===== src/rtl/product_accumulator_64b.sv =====
// Sums a programmed number of unsigned products received over valid/ready and
// presents the total over an output valid/ready handshake. Optional macro: SATURATE_EN.
module product_accumulator_64b #(
    parameter int unsigned DATA_W = 64,
    parameter int unsigned ACC_W  = 72,
    parameter int unsigned LEN_W  = 8
) (
    input  logic              iClk,
    input  logic              iRst,
    input  logic              iClr,
    input  logic              iStart,
    input  logic [LEN_W-1:0]  iLen,
    input  logic              iValid,
    input  logic [DATA_W-1:0] iData,
    output logic              oReady,
    output logic              oValid,
    input  logic              iReady,
    output logic [ACC_W-1:0]  oData,
    output logic              oBusy,
`ifdef SATURATE_EN
    output logic              oOvf,
`endif
    output logic [LEN_W-1:0]  oCount
);

    localparam logic [1:0] StIdle = 2'd0;
    localparam logic [1:0] StAcc  = 2'd1;
    localparam logic [1:0] StDone = 2'd2;

    logic [1:0]       state_q, state_d;
    logic [ACC_W-1:0] acc_q, acc_d;
    logic [ACC_W-1:0] data_q, data_d;
    logic [LEN_W-1:0] count_q, count_d;
    logic [ACC_W-1:0] acc_next;

`ifdef SATURATE_EN
    logic             ovf_q, ovf_d;
    logic [ACC_W:0]   sum;

    // Carry out of the accumulator clamps it to all-ones and latches the flag.
    always_comb begin
        sum   = {1'b0, acc_q} + (ACC_W+1)'(iData);
        ovf_d = ovf_q;
        if (sum[ACC_W]) begin
            acc_next = '1;
        end else begin
            acc_next = sum[ACC_W-1:0];
        end
        if (state_q == StAcc && iValid && sum[ACC_W]) begin
            ovf_d = 1'b1;
        end
        if (state_q == StIdle && iStart) begin
            ovf_d = 1'b0;
        end
        if (iClr) begin
            ovf_d = 1'b0;
        end
    end

    assign oOvf = ovf_q;
`else
    always_comb begin
        acc_next = acc_q + ACC_W'(iData);
    end
`endif

    always_comb begin
        state_d = state_q;
        acc_d   = acc_q;
        data_d  = data_q;
        count_d = count_q;
        case (state_q)
            StIdle: begin
                if (iStart) begin
                    if (iLen != '0) begin
                        state_d = StAcc;
                        acc_d   = '0;
                        count_d = iLen;
                    end else begin
                        state_d = StDone;
                        data_d  = '0;
                        count_d = '0;
                    end
                end
            end
            StAcc: begin
                if (iValid) begin
                    acc_d   = acc_next;
                    count_d = count_q - LEN_W'(1);
                    if (count_q == LEN_W'(1)) begin
                        state_d = StDone;
                        data_d  = acc_next;
                    end
                end
            end
            StDone: begin
                // A start on this exit edge is dropped: the case only looks at iStart in StIdle.
                if (iReady) begin
                    state_d = StIdle;
                end
            end
            default: begin
                state_d = StIdle;
            end
        endcase
        if (iClr) begin
            state_d = StIdle;
            acc_d   = '0;
            data_d  = '0;
            count_d = '0;
        end
    end

    always_ff @(posedge iClk) begin
        if (iRst) begin
            state_q <= StIdle;
            acc_q   <= '0;
            data_q  <= '0;
            count_q <= '0;
`ifdef SATURATE_EN
            ovf_q   <= 1'b0;
`endif
        end else begin
            state_q <= state_d;
            acc_q   <= acc_d;
            data_q  <= data_d;
            count_q <= count_d;
`ifdef SATURATE_EN
            ovf_q   <= ovf_d;
`endif
        end
    end

    assign oReady = (state_q == StAcc);
    assign oValid = (state_q == StDone);
    assign oBusy  = (state_q != StIdle);
    assign oData  = data_q;
    assign oCount = count_q;

endmodule


===== config.mk =====
export PLATFORM = asap7
export DESIGN_NAME = product_accumulator_64b
export DESIGN_NICKNAME = d
export VERILOG_FILES = /design/src/rtl/product_accumulator_64b.sv
export SDC_FILE = /design/constraint.sdc
export NUM_CORES = 1
export LEC_CHECK = 0
export BUFFER_PORTS_ARGS = -buffer_cell BUFx2_ASAP7_75t_R
export CAP_MARGIN = 30
export CELL_PAD_IN_SITES_DETAIL_PLACEMENT = 2
export CELL_PAD_IN_SITES_GLOBAL_PLACEMENT = 2
export CORE_MARGIN = 2.5
export CORE_UTILIZATION = 30
export CORNER = TC
export DETAILED_ROUTE_END_ITERATION = 8
export HOLD_SLACK_MARGIN = 3.0
export PLACE_DENSITY_LB_ADDON = 0.1
export SLEW_MARGIN = 25
export SYNTH_ARGS = -nofsm -noshare
export SYNTH_HDL_FRONTEND = slang
export SYNTH_SLANG_ARGS = --single-unit

===== constraint.sdc =====
# times in ps, capacitances in fF
create_clock -name iClk -period 1065 [get_ports iClk]
set_input_delay 0 -clock iClk [delete_from_list [all_inputs] [get_ports iClk]]
set_output_delay 0 -clock iClk [all_outputs]
set_load 2 [all_outputs]

* Word-level counts from Yosys, hierarchy flattened
Index checks and enable logic that the tools add are counted.
** Word-level totals
- Flip-flop bits (word level) :: 154
- Input bits :: 78
- Word-level logic and storage cells :: 43
** Cells by class
- $add $sub $neg :: 2
- Eq/ne operators :: 9
- Multiplexer cells :: 19
- Reduce and logical (&&, ||, !) cells :: 9
** Operator list (number)
- two-way mux 72 bit :: 7
- one-hot mux 72 bit (2 select lines) :: 2
- adder 72 x 64 -> 72 bit :: 1
- two-way mux 8 bit :: 3
- one-hot mux 8 bit (2 select lines) :: 1
- two-way mux 2 bit :: 5
- equality test 8 x 1 -> 1 bit, second input constant :: 1
- inequality test 2 bit, second input constant :: 4
- AND reduction 4 bit :: 2
- nonzero test 8 bit :: 1
- subtractor 8 x 1 -> 8 bit, second input constant :: 1
- one-hot mux 2 bit (3 select lines) :: 1
- AND reduction 5 bit :: 1
- inequality test 2 x 1 -> 1 bit, second input constant :: 2
- nonzero test 2 bit :: 2
- AND reduction 3 bit :: 1
- equality test 2 x 1 -> 1 bit, second input constant :: 1
- equality test 2 bit, second input constant :: 1
- zero test 2 bit :: 1
- OR reduction 2 bit :: 1

* Longest topological paths before layout
Gate-level depths: netlist of run 1.
- Word-level depth :: 4
- Mapped depth :: 14
- Mapped depth without buffers :: 14

* Worst setup path after synthesis of run 1
OpenSTA, ideal clock, no wires.
- Path kind :: register -> register
- From :: reg acc_q[0]
- To :: reg data_q[60] (netlist: oData[60])
- Setup time :: 20.5 ps
- Arrival time :: 432.6 ps
- Required time :: 1044.5 ps
- Setup slack :: 611.9 ps
- Cell stages (with the launch flop) :: 15
- Buffers on the path :: 0
- Clock period less this slack :: 453.1 ps
- Cell sequence :: DFFHQNx1 INVx1 AND2x2 FAx1 INVx1 MAJx2 AO211x2 AND2x2 AO221x1 AO21x1 OA211x2 AO21x1 AO21x1 XNOR2x2 AO32x1
** On the way
- Cells in the longest elaborated chain, start to end :: 4
** Ends and longest elaborated chain
- start, declared :: line 31 : logic [ACC_W-1:0] acc_q, acc_d;
- start signal, assigned :: line 117 : acc_q <= '0;
- start signal, assigned :: line 125 : acc_q <= acc_d;
- adder 72 x 64 -> 72 bit :: line 63 : acc_next = acc_q + ACC_W'(iData);
- two-way mux 72 bit :: line 90 : if (count_q == LEN_W'(1)) begin
- two-way mux 72 bit :: line 87 : if (iValid) begin
- one-hot mux 72 bit (2 select lines) :: line 72 : case (state_q)
- end signal, assigned :: line 126 : data_q <= data_d;
- end, declared :: line 32 : logic [ACC_W-1:0] data_q, data_d;
No other way between the ends. The select of a mux whose other input is x is not followed.
A chain may end at the register's enable or synchronous reset.

* Worst setup path after layout of run 1
- From :: reg state_q[0]
- To :: reg data_q[37] (netlist: oData[37])
** On the way
- Cells in the longest elaborated chain, start to end :: 3
** Ends and longest elaborated chain
- start, declared :: line 30 : logic [1:0] state_q, state_d;
- start signal, assigned :: line 116 : state_q <= StIdle;
- start signal, assigned :: line 124 : state_q <= state_d;
- equality test 2 x 1 -> 1 bit / zero test 2 bit (equally long branches) :: line 72
- inequality test 2 x 1 -> 1 bit (no line), or another cell as far along
- AND reduction 5 bit (no line)
Parallel ways exist; a longest one is shown, timed or not.

==> impl_results.md, run 1 <==
* Hold_sp: iData[37]
* Die Wd at a little under 30 um
* Site row count at between 80 and 90
* Slowest-stage cell, CP: DFFHQNx1
* Worst Tran Pin Value at 224 ps
* Nets@finish at between 1500 and 2000
* Crit-path cells: INVx1 -> AND2x2 -> AND5x1 -> AND5x1 -> OR3x1 -> AND2x2 -> NAND2x1 -> OAI22x1 -> AND2x2
* Critical Path Start Type: flop
* Synth cell types at 46
* Register area share after synthesis at 0.254
* CP Data Arrival Time at between 600 and 700 ps
* HP Class: input port to flop
* XOR/XNOR share of the synthesized area at 0.122
* Final hold vios at 0
* Num CTS Buffers at 17
* Skew final at slightly below 7 ps
* Max IR drop VDD at between 1000 and 1500 uV
* CP Capture Point: oData[37]$_SDFFE_PP0P_
* Post_cts resized at 0
* DR DRC count at 0
* Status: complete, no violations
* Register Area at 44.9 sq um
* Htree depth at 4
* FF-to-FF setup slack at 451 ps
* Global-route wire length before repair at approximately 8500 um
* Pwr per Cell Area at between 2000 and 3000 nW/um^2
* Total Die Area at between 800 and 900 sq um
* Warnings, synthesis at 1
* Filler cell count at 3438
* Family with the most delay on the worst path: simple AND/OR/NAND/NOR gates
* Hpwl dp at around 4500 um
* Number of global-route vias before repair at around 14000
* Core box area at 583 sq um
* Max Cap Viol at 0
* WL per Instance at between 3 and 4 um
* Worst R2R Path Depth at 9
* Netlist area before placement at about 180 sq um
* GP Congestion at approximately 0.57
* Clk slew on worst S/H paths at 13 ps
* Largest family of logic cells by synthesized area: compound AO/OA/AOI/OAI gates
* Max incr delay on CP at just over 90 ps
* CTS tree: done
* DRT iter0 DRCs at 365
* Final critical-path share of the clock period at 0.576
* Synthesized-area fraction occupied by adder cells at 0.0241
* Vias per inst at roughly 8
* Logic depth of the worst path, buffers included at 9
* Worst-Skew Late Latency at ~84 ps
* Multi-input gate area in the final layout at 119 sq um
* DP Worst Slack at approximately 450 ps
* Crit. End Element: flop
* CP startpoint: state_q[0]$_SDFFE_PP0P_
* Crit-path max FO at 29
* Syn Area/Cell at 0.120 sq um
* Post-Synthesis Cells at 1481
* Asr flop ratio synth at 0
* Antenna diodes at 0
* Syn Nets at around 1600
* I/O Pins at between 150 and 200
* Routed vias at approximately 15000
* Simple logic cell fraction of the synthesized area at 0.228
* Clock Tree Root: BUFx8
* Commonest cells after routing, fill and taps aside: BUFx2, AND2x2, INVx1
* Antenna viol nets, final at 0
* R2R Path Start: state_q[0]$_SDFFE_PP0P_
* Setup violators final at 0
* Starting Density at 0.304
* Critical Path Most Common Cell: AND2x2
* Final min period at 614 ps
* Die extent in y at between 20 and 30 um
* Post-synthesis compound-gate area fraction at 0.300
* Leak pwr at slightly above 0.2 uW
* Total negative setup slack at 0 ps
* Final WL at 5840 um
* Max_slew headroom at 0.300
* WS Path Type: flop to flop
* GRT Total Usage at 0.0803
* FF-to-FF End: oData[37]$_SDFFE_PP0P_
* Remaining Overflow, GRT at 0
* CP bufs+invs at 1
* Largest net degree at the start of global routing at 146
* Leading cell type in the layout, fill and taps excluded: BUFx2
* Critical Path RT at about 1100 ps
* Top FF cell, synth: DFFHQNx1
* RSZ-0062 raised after global routing: false
* Clock sink total at around 150
* Max Clk Rate at approximately 1.6 GHz
* Slew Viols, Final at 0
* Worst hold slack at about 8.5 ps
* Syn-to-layout area delta at 15.7%
* Deepest clock path buffer count at 2
* FF+latch count, synth at approximately 150
* Final worst slack at between 400 and 500 ps
* Share of layout cells above drive strength 1 at 0.489
* PortBufs at 160
* Drt first pass iters at 3
## state kept, by name (all words and copies together) (netlist names)
signal / count
acc_q: 72
state_q: 2
oData: 72
oCount: 8
## worst reg2reg max path: stages, from the launching register on
cell and delay, ps:
DFFHQNx1 92, INVx1 61, AND2x2 35, AND5x1 41, AND5x1 42, OR3x1 70, AND2x2 89, NAND2x1 111
OAI22x1 31, AND2x2 28
## metrics by stage
step / area [sq um] / util / cells / total power, uW
final: 205 / 0.352 / 1877 / 517
after global routing: 205 / 0.352 / 1877 / 532
after CTS: 204 / 0.351 / 1875 / 521
after detailed placement: 190 / 0.326 / 1761 / 274
after global placement: 190 / 0.326 / 1761 / 274
after floorplan: 177 / - / 1481 / 254
## cell families (layout without fill, tap and decap cells)
family                     Yosys count  in the layout
adders and majority gates           32             32
AOI/OAI and AO/OA                  463            463
buffers and inverters              252            470
and+or+nand+nor                    446            446
DFF                                154            154
xor gates and xnor gates           134            134
## power breakdown
group / total (uW) / internal [uW] / switching [uW] / leakage [uW]
Clock: 242 / 152 / 90.2 / 0.0128
Sequential: 179 / 176 / 2.53 / 0.0338
Combinational: 96.2 / 45.4 / 50.7 / 0.158
Total: 517 / 373 / 143 / 0.205
## synthesized netlist by cell type (all sizes together) (3+ instances only)
master,count,area [sq um]
AOI211,6,1.05
XOR2,32,5.13
AO22,13,1.72
AO31,3,0.700
AO221,34,5.00
AND2,200,17.6
DFFHQN,154,44.9
AO211,5,1.17
NOR2,23,2.01
OR2,36,3.15
AOI21,14,1.63
AND5,5,0.583
OA31,3,0.656
AOI221,3,0.612
MAJ,31,4.07
AND4,17,1.79
OA211,88,10.3
INV,190,8.33
OR4,13,1.33
AO32,59,6.88
AND3,84,7.46
OR3,33,2.92
AO21,148,12.9
OA22,5,0.729
BUF,62,4.62
OAI21,19,2.22
XNOR2,102,16.5
OAI22,20,2.92
NOR3,5,0.802
NAND2,29,2.54
OA21,40,4.08
## routing by layer
metal  vias up  GRT usage  routed length, um  share of wire
M7           -          0                  0              0
M6           0          0                  0              0
M5           0     0.0212                194          0.033
M4         118     0.0285                352          0.060
M3         444      0.161               2770           0.48
M2        8438      0.179               2510           0.43
M1        5630          -                  -              -
## repair_timing
| item | in CTS | in global routing |
|---|---|---|
| endpoints found under the hold margin | 74 | 0 |
| setup buffers | 0 | 0 |
| hold buffers | 82 | 0 |
## final cells by class
cell class	count	share of cell area
flip-flops and latches	154	0.219
clock inverters	9	0.00697
repair buffers	248	0.0909
well taps	178	0.0253
multi-input cells	1075	0.582
clock buffers	23	0.0353
inverters	190	0.0407
## worst min path at each step
stage / to / cells past startpoint
2_1_floorplan: state_q[1]$_SDFFE_PP0P_ / 2
3_3_place_gp: state_q[1]$_SDFFE_PP0P_ / 3
3_5_place_dp: state_q[1]$_SDFFE_PP0P_ / 3
4_1_cts: acc_q[18]$_SDFFE_PP0P_ / 5
5_1_grt: acc_q[18]$_SDFFE_PP0P_ / 5
6_report: acc_q[37]$_SDFFE_PP0P_ / 5
(Power assumes the default switching activity.)
==> run 2, diff against run 1 <==
Clock period 1065 ps to 505 ps, I/O delays scaled along.
==> run 2 against run 1 <==
  * Sequential share of layout area fell by 0.096 points
  * Hold slack improved by 0.42 ps
  * Largest power group unchanged
  * Combinational power rose by 110%
  * Utilization rose by 0.16 points
  * Flip-flop and latch count did not move
  * Maximum frequency rose by 26%
  * Die area did not move
==> impl_results.md, run 2 (synthesis gave the netlist of run 1 again) <==
* Status: complete, no violations (unchanged)
* Share of layout cells above drive strength 1 at 0.495 (was 0.489)
* Final critical-path share of the clock period at 0.969 (was 0.576)
* Pwr per Cell Area at 5000 nW/um^2 (was 2520 nW/um^2)
* Total negative setup slack at 0 ps (unchanged)
* Critical Path Start Type: flop (unchanged)
* Clk slew on worst S/H paths at 14 ps (was 13 ps)
* Commonest cells after routing, fill and taps aside: BUFx2, AND2x2, INVx1 (unchanged)
* Vias per inst at 7.82 (was 7.79)
* Skew final at 7.78 ps (was 6.87 ps)
* Num CTS Buffers at 17 (unchanged)
* Die Wd at 29.3 um (unchanged)
* GP Congestion at 0.575 (was 0.570)
* GRT Total Usage at 0.0833 (was 0.0803)
* Max Clk Rate at 2.04 GHz (was 1.63 GHz)
* Crit. End Element: flop (unchanged)
* PortBufs at 160 (unchanged)
* CTS tree: done (unchanged)
* Clock sink total at 154 (unchanged)
* Antenna diodes at 0 (unchanged)
* WS Path Type: flop to flop (unchanged)
* Deepest clock path buffer count at 2 (unchanged)
* Critical Path RT at 570 ps (was 1133 ps)
* Worst Tran Pin Value at 194 ps (was 224 ps)
* CP Data Arrival Time at 554 ps (was 681 ps)
* Worst-Skew Late Latency at 85 ps (was 84 ps)
* Slowest-stage cell, CP: DFFHQNx1 (unchanged)
* Final WL at 6040 um (was 5840 um)
* M3 Usage GRT at 0.168 (was 0.161)
* Setup violators final at 0 (unchanged)
* R2R Path Start: acc_q[0]$_SDFFE_PP0P_ (was state_q[0]$_SDFFE_PP0P_)
* Remaining Overflow, GRT at 0 (unchanged)
* Core box area at 583 sq um (unchanged)
* Hpwl dp at 4690 um (was 4500 um)
* CP Capture Point: acc_q[58]$_SDFFE_PP0P_ (was oData[37]$_SDFFE_PP0P_)
* Final hold vios at 0 (unchanged)
* DR DRC count at 0 (unchanged)
* DRT iter0 DRCs at 322 (was 365)
* Die extent in y at 29.3 um (unchanged)
* Routed vias at 14800 (was 14600)
* Worst R2R Path Depth at 15 (was 9)
* Htree depth at 4 (unchanged)
* HP Class: input port to flop (unchanged)
* Syn-to-layout area delta at 16.3% (was 15.7%)
* Grt peak-use layer: M2 (unchanged)
* Clock Tree Root: BUFx8 (unchanged)
* Global-route wire length before repair at 8780 um (was 8510 um)
* Max Cap Viol at 0 (unchanged)
* Site row count at 89 (unchanged)
* CP startpoint: acc_q[0]$_SDFFE_PP0P_ (was state_q[0]$_SDFFE_PP0P_)
* Final min period at 489 ps (was 614 ps)
* Nets@finish at 1783 (was 1765)
* Max IR drop VDD at 2150 uV (was 1110 uV)
* WL per Instance at 3.19 um (was 3.11 um)
* Final instance area at 206 sq um (was 205 sq um)
* Total Die Area at 858 sq um (unchanged)
* Largest net degree at the start of global routing at 80 (was 146)
* Antenna viol nets, final at 0 (unchanged)
* FF-to-FF End: acc_q[58]$_SDFFE_PP0P_ (was oData[37]$_SDFFE_PP0P_)
* I/O Pins at 161 (unchanged)
* Drt first pass iters at 4 (was 3)
* M4 usage at 0.0311 (was 0.0285)
* RSZ-0062 raised after global routing: false (unchanged)
* Placed Area at 191 sq um (was 190 sq um)
* Critical Path Most Common Cell: AO211x2 (was AND2x2)
* Crit-path max FO at 4 (was 29)
* Slew Viols, Final at 0 (unchanged)
* Max incr delay on CP at 58 ps (was 92 ps)
* Leak pwr at 0.205 uW (about the same)
* FF-to-FF setup slack at 16 ps (was 451 ps)
* Number of global-route vias before repair at 14400 (was 14100)
* Final Power at 1030 uW (was 517 uW)
* Starting Density at 0.304 (unchanged)
* M2 usage at 0.183 (was 0.179)
* Crit-path cells: INVx2 -> AND2x2 -> FAx1 -> INVx1 -> MAJx2 -> AO211x2 -> AND3x1 -> OR3x1 -> AO211x2 -> AO21x1 -> AO221x1 -> XNOR2x1 -> BUFx2 -> OR4x1 -> OAI21x1 (was INVx1 -> AND2x2 -> AND5x1 -> AND5x1 -> OR3x1 -> AND2x2 -> NAND2x1 -> OAI22x1 -> AND2x2)
* Leading cell type in the layout, fill and taps excluded: BUFx2 (unchanged)
* Max_slew headroom at 0.394 (was 0.300)
[run 2: cell types whose count changed in the layout (fill, tap and decap cells not counted), sizes merged]
cell / previous run / this run
BUF: 271 / 284
CKINVDC: 2 / 6
INV: 197 / 198
[run 2: metal layers]
metal / part of all wire / vias up / routed length (um)
M5: 0.034 / 0 / 205
M3: 0.48 / 509 / 2880
M1: - / 5664 / -
M6: 0 / 0 / 0
M2: 0.42 / 8504 / 2550
M4: 0.068 / 133 / 410
M7: 0 / - / 0
[run 2: worst min-delay path by stage]
stage                   start                 endpoint  slack, ps  depth (start not counted)
finish                 iValid   acc_q[66]$_SDFFE_PP0P_          9                          5
detailed placement     iReady  state_q[1]$_SDFFE_PP0P_         34                          3
global placement       iReady  state_q[1]$_SDFFE_PP0P_         33                          3
global route         iData[9]    acc_q[9]$_SDFFE_PP0P_          5                          5
floorplan              iReady  state_q[1]$_SDFFE_PP0P_         13                          2
CTS                 iData[44]   oData[44]$_SDFFE_PP0P_          3                          5
[run 2: through the flow]
| stage | setup slack, ps | instances | hold slack [ps] | util |
|---|---|---|---|---|
| 3_5_place_dp | 14.5 | 1775 | 33.7 | 0.328 |
| 5_1_grt | 1.76 | 1895 | 4.86 | 0.353 |
| 4_1_cts | 7.86 | 1893 | 3.39 | 0.353 |
| 6_report | 15.8 | 1895 | 8.90 | 0.353 |
| 2_1_floorplan | 51.9 | 1481 | 12.8 | - |
| 3_3_place_gp | 24.1 | 1775 | 33.2 | 0.328 |
[run 2: area by class of cell]
cell class | instances | area, sq um
Clock buffer | 18 | 5.51
Sequential cell | 154 | 44.9
Tap cell | 178 | 5.19
Multi-Input combinational cell | 1075 | 119
Inverter | 190 | 8.35
Timing Repair Buffer | 266 | 19.9
Clock inverter | 14 | 2.76
Fill cell | 3531 | 377
[run 2: repair_timing]
item / 4_1_cts / 5_1_grt
endpoints found under the hold margin: 84 / 0
resized for setup: 0 / 1
hold buffers: 86 / 0
setup endpoints to repair: 0 / 2
setup buffers: 0 / 2
[run 2: critical path: cells and delay by family, from the launching register on]
kind | cells | cell delay, ps
xor gates and xnor gates | 1 | 25
and+or+nand+nor | 4 | 128
adders and majority gates | 2 | 62
buffers and inverters | 3 | 55
AOI/OAI and AO/OA | 5 | 139
DFF | 1 | 58
[run 2: power breakdown]
group / leakage, uW / internal [uW] / switching (uW)
sequential: 0.0338 / 371 / 4.66
clock: 0.0107 / 251 / 197
combinational: 0.161 / 96.1 / 110
total: 0.205 / 718 / 311
==> run 3, diff against run 2 <==
Settings changed: BUFFER_PORTS_ARGS -buffer_cell BUFx2_ASAP7_75t_R to -buffer_cell BUFx3_ASAP7_75t_R, CORE_UTILIZATION 30 to 35, SETUP_SLACK_MARGIN set to 30.0.
==> run 3 against run 2 <==
  * Worst setup slack improved by 29 ps
  * Sequential share of layout area fell by 0.27 points
  * Combinational power rose by 2%
  * Sequential power barely moved
  * Critical path depth fell by 1
  * Critical endpoint is now oData[68]$_SDFFE_PP0P_
  * Highest routed layer unchanged
==> impl_results.md, run 3 (synthesis gave the netlist of run 1 again) <==
* Status: complete, no violations (unchanged)
* Routed vias at 15000 (was 14800)
* Final WL at 5800 um (was 6040 um)
* Commonest cells after routing, fill and taps aside: AND2x2, INVx1, BUFx3 (was BUFx2, AND2x2, INVx1)
* Final min period at 461 ps (was 489 ps)
* Leading cell type in the layout, fill and taps excluded: AND2x2 (was BUFx2)
* Core box area at 496 sq um (was 583 sq um)
* Share of layout cells above drive strength 1 at 0.501 (was 0.495)
* Crit. End Element: flop (unchanged)
* Switching share of total power at 0.262 (was 0.302)
* M3 Wirelength at 2790 um (was 2880 um)
* Wl on M2 at 2390 um (was 2550 um)
* Starting Density at 0.357 (was 0.304)
* HP Class: input port to flop (unchanged)
* Drt first pass iters at 4 (unchanged)
* Filler cell count at 3143 (was 3531)
* Total Die Area at 756 sq um (was 858 sq um)
* Slew Viols, Final at 0 (unchanged)
* Nets@finish at 1791 (was 1783)
* Hpwl dp at 4480 um (was 4690 um)
* FF-to-FF setup slack at 44 ps (was 16 ps)
* Util after Layout at 0.420 (was 0.353)
* Site row count at 82 (was 89)
* DR DRC count at 0 (unchanged)
* Max Clk Rate at 2.17 GHz (was 2.04 GHz)
* Die Wd at 27.5 um (was 29.3 um)
* Clock share of power at 0.462 (was 0.435)
* Deepest clock path buffer count at 2 (unchanged)
* I/O Pins at 161 (unchanged)
* Pint at 806 uW (was 718 uW)
* WS Path Type: flop to flop (unchanged)
* Final hold vios at 0 (unchanged)
* Leak pwr at 0.216 uW (was 0.205 uW)
* Max IR drop VDD at 2220 uV (was 2150 uV)
* Antenna diodes at 0 (unchanged)
* Syn-to-layout area delta at 17.7% (was 16.3%)
* WL per Instance at 3.07 um (was 3.19 um)
* Die extent in y at 27.5 um (was 29.3 um)
* GRT Total Usage at 0.0906 (was 0.0833)
* NetSw at 287 uW (was 311 uW)
* Largest net degree at the start of global routing at 87 (was 80)
* Final critical-path share of the clock period at 0.912 (was 0.969)
* Vias per inst at 7.94 (was 7.82)
* Num CTS Buffers at 17 (unchanged)
* CTS tree: done (unchanged)
* Skew final at 9.64 ps (was 7.78 ps)
* RSZ-0062 raised after global routing: true (was false)
* Clock Tree Root: BUFx8 (unchanged)
* DR WL M4 at 453 um (was 410 um)
* Final worst slack at 44.4 ps (was 15.8 ps)
* Combinational share of power at 0.193 (was 0.200)
* Htree depth at 4 (unchanged)
* Max_slew headroom at 0.412 (was 0.394)
* Critical Path Start Type: flop (unchanged)
* Pwr per Cell Area at 5240 nW/um^2 (was 5000 nW/um^2)
* Max Cap Viol at 0 (unchanged)
* Critical Path RT at 581 ps (was 570 ps)
* Remaining Overflow, GRT at 0 (unchanged)
* Antenna viol nets, final at 0 (unchanged)
* GP Congestion at 0.603 (was 0.575)
* Sequential power share at 0.345 (was 0.365)
* Global-route wire length before repair at 8520 um (was 8780 um)
* DRT iter0 DRCs at 325 (was 322)
* PortBufs at 160 (unchanged)
* Total negative setup slack at 0 ps (unchanged)
* Number of global-route vias before repair at 14300 (was 14400)
* Worst-Skew Late Latency at 85 ps (about the same)
* CP Data Arrival Time at 537 ps (was 554 ps)
* Clock sink total at 154 (unchanged)
* Crit-path max FO at 3 (was 4)
* Multi-input gate area in the final layout at 119 sq um (about the same)
* Setup violators final at 0 (unchanged)
* DP Worst Slack at 26.2 ps (was 14.5 ps)
* Worst Tran Pin Value at 188 ps (was 194 ps)
* Clk slew on worst S/H paths at 14 ps (about the same)
* Register Area at 44.9 sq um (unchanged)
## run 3: cell count changes in the layout (fill, tap and decap cells not counted), moves of 3 or more
cell,before,now
BUFx2,246,94
BUFx3,16,177
BUFx24,0,4
CKINVDCx5p33,4,0
AO21x1,147,141
AO21x2,1,7
INVx5,3,0
## run 3: path summary, 6_finish.rpt
check	startpoint	end	cells past startpoint
setup / recovery	acc_q[0]$_SDFFE_PP0P_	oData[68]$_SDFFE_PP0P_	14
hold / removal	iData[39]	acc_q[39]$_SDFFE_PP0P_	6
setup reg to reg	acc_q[0]$_SDFFE_PP0P_	oData[68]$_SDFFE_PP0P_	14
hold reg to reg	oData[44]$_SDFFE_PP0P_	oData[44]$_SDFFE_PP0P_	1
## run 3: per-layer routing
layer  track usage  up-vias  part of all wire
M7               0        -                 0
M1               -     5682                 -
M4          0.0343      115             0.078
M3           0.183      646              0.48
M5          0.0230        0             0.029
M2           0.199     8550              0.41
M6               0        0                 0
## run 3: worst max-delay path, cell delays in order (launching register included)
cell	delay [ps]
DFFHQNx1	54
INVx1	13
AND2x2	26
FAx1	29
INVx1	17
MAJx2	34
AO211x2	29
AND2x2	23
AO221x1	34
AO21x1	28
OA211x2	38
AO21x2	32
AOI22x1	25
XNOR2x2	39
AO32x1	30
## run 3: stage by stage
step | std cells | cell area [sq um] | hold slack [ps] | total power [uW]
finish | 1888 | 208 | 6.16 | 1090
global route | 1888 | 208 | 4.03 | 1120
CTS | 1884 | 208 | 3.03 | 1100
detailed placement | 1761 | 193 | 32.1 | 585
global placement | 1761 | 193 | 30.5 | 585
floorplan | 1481 | 177 | 12.8 | 535
## run 3: what timing repair did
item,in CTS,in global routing
gates resized for setup,2,6
endpoints found under the setup margin,3,16
hold endpoints to repair,92,1
setup buffers,0,3
hold buffers,92,1
pin swaps,0,5
## run 3: final cells by class
class,instances,area share
Multi-Input combinational cell,1075,0.573
Sequential cell,154,0.215
Timing Repair Buffer,274,0.110
Inverter,190,0.0400
Clock buffer,26,0.0373
Tap cell,164,0.0229
Clock inverter,5,0.00196
## run 3: power groups by stage
stage	logic (uW)	clock network, uW	registers [uW]
global placement	198	0	387
floorplan	148	0	386
detailed placement	198	0	387
CTS	211	511	377
finish	211	505	377
global route	221	524	376
